$ cat src/rtl/sqrt_pkg.sv
// Widths, counter size and FSM encoding shared by the sqrt unit and its
// radicand-rebuild checker, so root/remainder widths cannot drift apart.
package sqrt_pkg;

  localparam int SQRT_QW = 16;
  localparam int SQRT_RW = SQRT_QW + 1;
  localparam int SQRT_DW = 2 * SQRT_QW;
  localparam int SQRT_CW = $clog2(SQRT_QW + 1);

  typedef enum logic [1:0] {
    IDLE = 2'd0,
    CALC = 2'd1,
    DONE = 2'd2
  } sqrt_state_e;

endpackage

$ cat src/rtl/sqrt_radicand_rebuild.sv
// Rebuilds d = q*q + r from a root/remainder pair with a shift-add multiplier
// and reports whether the pair is a legal square-root result.
module sqrt_radicand_rebuild
  import sqrt_pkg::*;
#(
  parameter int QW = SQRT_QW,
  parameter int RW = QW + 1,
  parameter int DW = 2 * QW
) (
  input  logic          clk,
  input  logic          clr,
  input  logic          start,
  input  logic [QW-1:0] q,
  input  logic [RW-1:0] r,
  output logic [DW-1:0] d,
  output logic          ok,
  output logic          busy,
  output logic          ready
);

  localparam int CW = $clog2(QW + 1);
  localparam logic [CW-1:0] LastCnt = CW'(QW - 1);

  sqrt_state_e   state_q, state_d;
  logic [DW:0]   acc_q, acc_d;
  logic [DW:0]   mcand_q, mcand_d;
  logic [QW-1:0] mplier_q, mplier_d;
  logic [CW-1:0] cnt_q, cnt_d;
  logic [QW-1:0] qLat_q, qLat_d;
  logic [RW-1:0] rLat_q, rLat_d;
  logic [DW-1:0] d_q, d_d;
  logic          ok_q, ok_d;
  logic          ready_q, ready_d;

  always_ff @(posedge clk) begin
    if (clr) begin
      state_q  <= IDLE;
      acc_q    <= '0;
      mcand_q  <= '0;
      mplier_q <= '0;
      cnt_q    <= '0;
      qLat_q   <= '0;
      rLat_q   <= '0;
      d_q      <= '0;
      ok_q     <= 1'b0;
      ready_q  <= 1'b0;
    end else begin
      state_q  <= state_d;
      acc_q    <= acc_d;
      mcand_q  <= mcand_d;
      mplier_q <= mplier_d;
      cnt_q    <= cnt_d;
      qLat_q   <= qLat_d;
      rLat_q   <= rLat_d;
      d_q      <= d_d;
      ok_q     <= ok_d;
      ready_q  <= ready_d;
    end
  end

  // acc starts at r, so only q*q has to be accumulated; the extra top bit
  // catches the single overflowing case q*q + r == 2^DW.
  always_comb begin
    state_d  = state_q;
    acc_d    = acc_q;
    mcand_d  = mcand_q;
    mplier_d = mplier_q;
    cnt_d    = cnt_q;
    qLat_d   = qLat_q;
    rLat_d   = rLat_q;
    d_d      = d_q;
    ok_d     = ok_q;
    ready_d  = 1'b0;
    case (state_q)
      IDLE: begin
        if (start) begin
          acc_d    = {{(DW + 1 - RW){1'b0}}, r};
          mcand_d  = {{(DW + 1 - QW){1'b0}}, q};
          mplier_d = q;
          cnt_d    = '0;
          qLat_d   = q;
          rLat_d   = r;
          state_d  = CALC;
        end
      end
      CALC: begin
        if (mplier_q[0]) begin
          acc_d = acc_q + mcand_q;
        end
        mcand_d  = mcand_q << 1;
        mplier_d = mplier_q >> 1;
        cnt_d    = cnt_q + 1'b1;
        if (cnt_q == LastCnt) begin
          state_d = DONE;
        end
      end
      DONE: begin
        d_d     = acc_q[DW-1:0];
        ok_d    = (rLat_q <= {qLat_q, 1'b0}) && !acc_q[DW];
        ready_d = 1'b1;
        state_d = IDLE;
      end
      default: begin
        state_d = IDLE;
      end
    endcase
  end

  assign d     = d_q;
  assign ok    = ok_q;
  assign ready = ready_q;
  assign busy  = (state_q == CALC);

endmodule

$ cat config.mk
export PLATFORM = ihp-sg13g2
export DESIGN_NAME = sqrt_radicand_rebuild
export DESIGN_NICKNAME = d
export VERILOG_FILES = /design/src/rtl/sqrt_pkg.sv /design/src/rtl/sqrt_radicand_rebuild.sv
export SDC_FILE = /design/constraint.sdc
export NUM_CORES = 1
export LEC_CHECK = 0
export ABC_AREA = 1
export BUFFER_PORTS_ARGS = -buffer_cell sg13g2_buf_2
export CORE_MARGIN = 18
export CORE_UTILIZATION = 42
export DETAILED_ROUTE_END_ITERATION = 12
export HOLD_SLACK_MARGIN = 0.02
export SYNTH_ARGS = -nofsm -noshare
export SYNTH_HDL_FRONTEND = slang
export SYNTH_SLANG_ARGS = --single-unit
$ cat constraint.sdc
create_clock -name clk -period 2.5 [get_ports clk]
set_input_delay 0.625 -clock clk [delete_from_list [all_inputs] [get_ports clk]]
set_output_delay 0.625 -clock clk [all_outputs]
set_load 0.03 [all_outputs]
==> metrics <==
status finished with violations; failing checks fanout limit; most frequent CP cell nand2_2; final hold violations 0; CP max stage delay 210 ps; initial antenna violation count 0; Clk Latency, worst-skew pair 370 ps; crit path launch type register; number of remaining DRC errors 0; Crit-path slowest cell dfrbpq_1; vias 7587; Crit. path cell count 33; top cells by area, synth dfrbpq_1 51%, a21oi_1 9.9%, nand2_1 9.6%, o21ai_1 8.1%, inv_1 5.2%; min Tclk post-route 2470 ps; All-Layer GR Usage 8.04%; FF+latch count, synth 156; Setup Viol. Count Final 0; area of the core 35000 um^2; worst hold path endpoint cnt_q[1]; fillcell total 2007; Post-Place Cells 1306; Setup CP Type register to register; clk sink count 156; initial core utilization 43.1%; CP bufs+invs 2; Clock Path Buffers 3; CTS Buf Count 49; final cell count without fillers 1404; port bufs 70; Slew @ Worst Pin 347 ps; Max Clock Freq 0.405 GHz; synth warn 1; Setup WS pre-CTS -19.6 ps; top cell type by total area after synthesis dfrbpq_1; max-fanout violation count 1; Clock transition at path regs 30 ps; number of distinct library cells after synthesis 26; worst rel slew slack 86.2%; Layout area overhead 25.7%; router iterations before antenna repair 5; Hold Slack 285 ps; R2R depth 33; Peak VDD IR 0.00847 V; Tapcell Cnt 0; Leak 1100 nW; Design Area, Final 19000 um^2; fraction of layout cells with a size suffix above 1 13.2%; Crit path max-delay family simple AND/OR/NAND/NOR gates; vias in the first global route 7829; drt via density 5.40; Worst EP required 2740 ps; I/O pin count 71; Max-Cap Viols 0; setup TNS 0 ps; CTS Root Cell buf_8; area occupied by multi-input gates 6320 um^2; syn avg cell area 14.2 um^2; Final Skew 7.01 ps; CTS tree built; # diodes 0; Avg WL per Cell 21.6 um; largest net degree at the start of global routing 17; die height 226 um; final worst slack 28.2 ps; die area 50900 um^2; worst-path fanout max 3; R2R Setup Slk 30 ps; main flop type after synthesis dfrbpq_1; post-synth top area share 50.6%; DR iter-0 viols 350; worst r2r src mcand_q[0]; cell with the most instances after synthesis nand2_1; antenna-violating nets left 0; Arr. time, crit path 2710 ps; H-tree level count 5; Worst Hold Path Cells 2; HPWL Detailed 23300 um; Total Power 6.92 mW; sequential share of the synthesized area 50.6%; post-route clock period utilization 98.9%; Max Slew Vio Count 0; Syn Std Cell Area 15100 um^2; Final #Nets 1438; P per Cell Area 365 nW/um^2; hold path start cnt_q[1]; GP Congestion 0.472; first-pass GRT wire length 48500 um; commonest cells in the synthesized netlist 200 x nand2_1, 164 x a21oi_1, 156 x dfrbpq_1; Site Rows 49; Crit. End Element register; final cell utilization of the core 54.2%; Syn Inst Count 1059; placed cell area 17000 um^2; R2R Path End acc_q[29]; total gr overflow 0; Worst Hold Class register to register; Die X 226 um; RSZ-0062 raised after global routing yes; DRT Wirelength 30300 um; register area 7650 um^2
[layer usage]
metal   up-vias  track usage [%]  part of all wire [%]  wire, um
Metal5        -                0                 0.020         6
Metal2     3314             19.4                    52     15800
Metal1     4117                -                     -         -
Metal4        3            0.474                   3.1       947
Metal3      153             13.0                    45     13500
[cells in the final DEF, fill, tap and decap left out]
master	netlist	layout
nor2_2	0	2
xnor2_1	18	18
nor2_1	60	58
nand2_2	39	53
a22oi_1	15	15
buf_16	0	16
a21oi_1	164	164
dfrbpq_1	156	153
dfrbpq_2	0	3
nand2b_1	6	6
buf_1	52	115
nand3b_1	3	3
nor3_1	3	3
inv_1	145	149
a221oi_1	17	17
xor2_1	3	3
or2_1	2	2
nand2_1	200	186
nor2b_2	0	1
buf_2	0	72
buf_8	0	36
nor2b_1	9	8
nand3_1	20	20
o21ai_1	135	135
nand4_1	2	2
and2_1	1	1
nor4_1	2	2
a21oi_2	1	1
tiehi	1	156
nand2b_2	1	1
a21o_1	3	3
[timing repair]
item | CTS | global route
setup buffers | 31 | 20
hold buffers | 0 | 0
gates resized for setup | 1 | 25
pin swaps | 1 | 6
endpoints found under the setup margin | 1 | 7
[cell type report]
class	instances	area share [%]
multi-input combinational	704	33.3
clock buffer	49	7.93
clock inverter	4	0.115
inverter	145	4.16
timing repair buffer	190	8.21
sequential	156	40.3
tie	156	5.97
[worst max-delay path by stage]
stage | start | end | slack [ps]
after floorplan | mcand_q[1] | acc_q[31] | 280
after global placement | mcand_q[1] | acc_q[31] | 70
after detailed placement | mcand_q[1] | acc_q[31] | -20
after CTS | acc_q[1] | acc_q[31] | 9
after global routing | acc_q[1] | acc_q[29] | -190
final | mcand_q[0] | acc_q[29] | 30
[logic make-up (layout without fill, tap and decap cells)]
group / after synthesis / after routing / share of synthesized area (%)
and+or+nand+nor: 348 / 348 / 18.4
AOI/OAI and AO/OA: 335 / 335 / 21.0
buffers and inverters: 198 / 388 / 7.83
DFF: 156 / 156 / 50.6
xor gates and xnor gates: 21 / 21 / 2.02
other: 1 / 156 / 0.0481
[power by group]
part	switching (mW)	internal (mW)	total, mW
combinational	0.374	0.198	0.572
clock	0.844	1.90	2.75
sequential	0.0586	3.54	3.60
[state kept, by name, indices dropped and copies added (netlist names)]
register,flops
acc_q,33
cnt_q,5
d,32
mcand_q,33
mplier_q,16
ok,1
qLat_q,16
rLat_q,17
ready,1
state_q,2
[worst min-delay path: stages (launching register included)]
cell	delay (ps)
dfrbpq_1	170
a21oi_1	50
a21oi_1	30
Note: power is estimated with default switching activity, not from simulation.
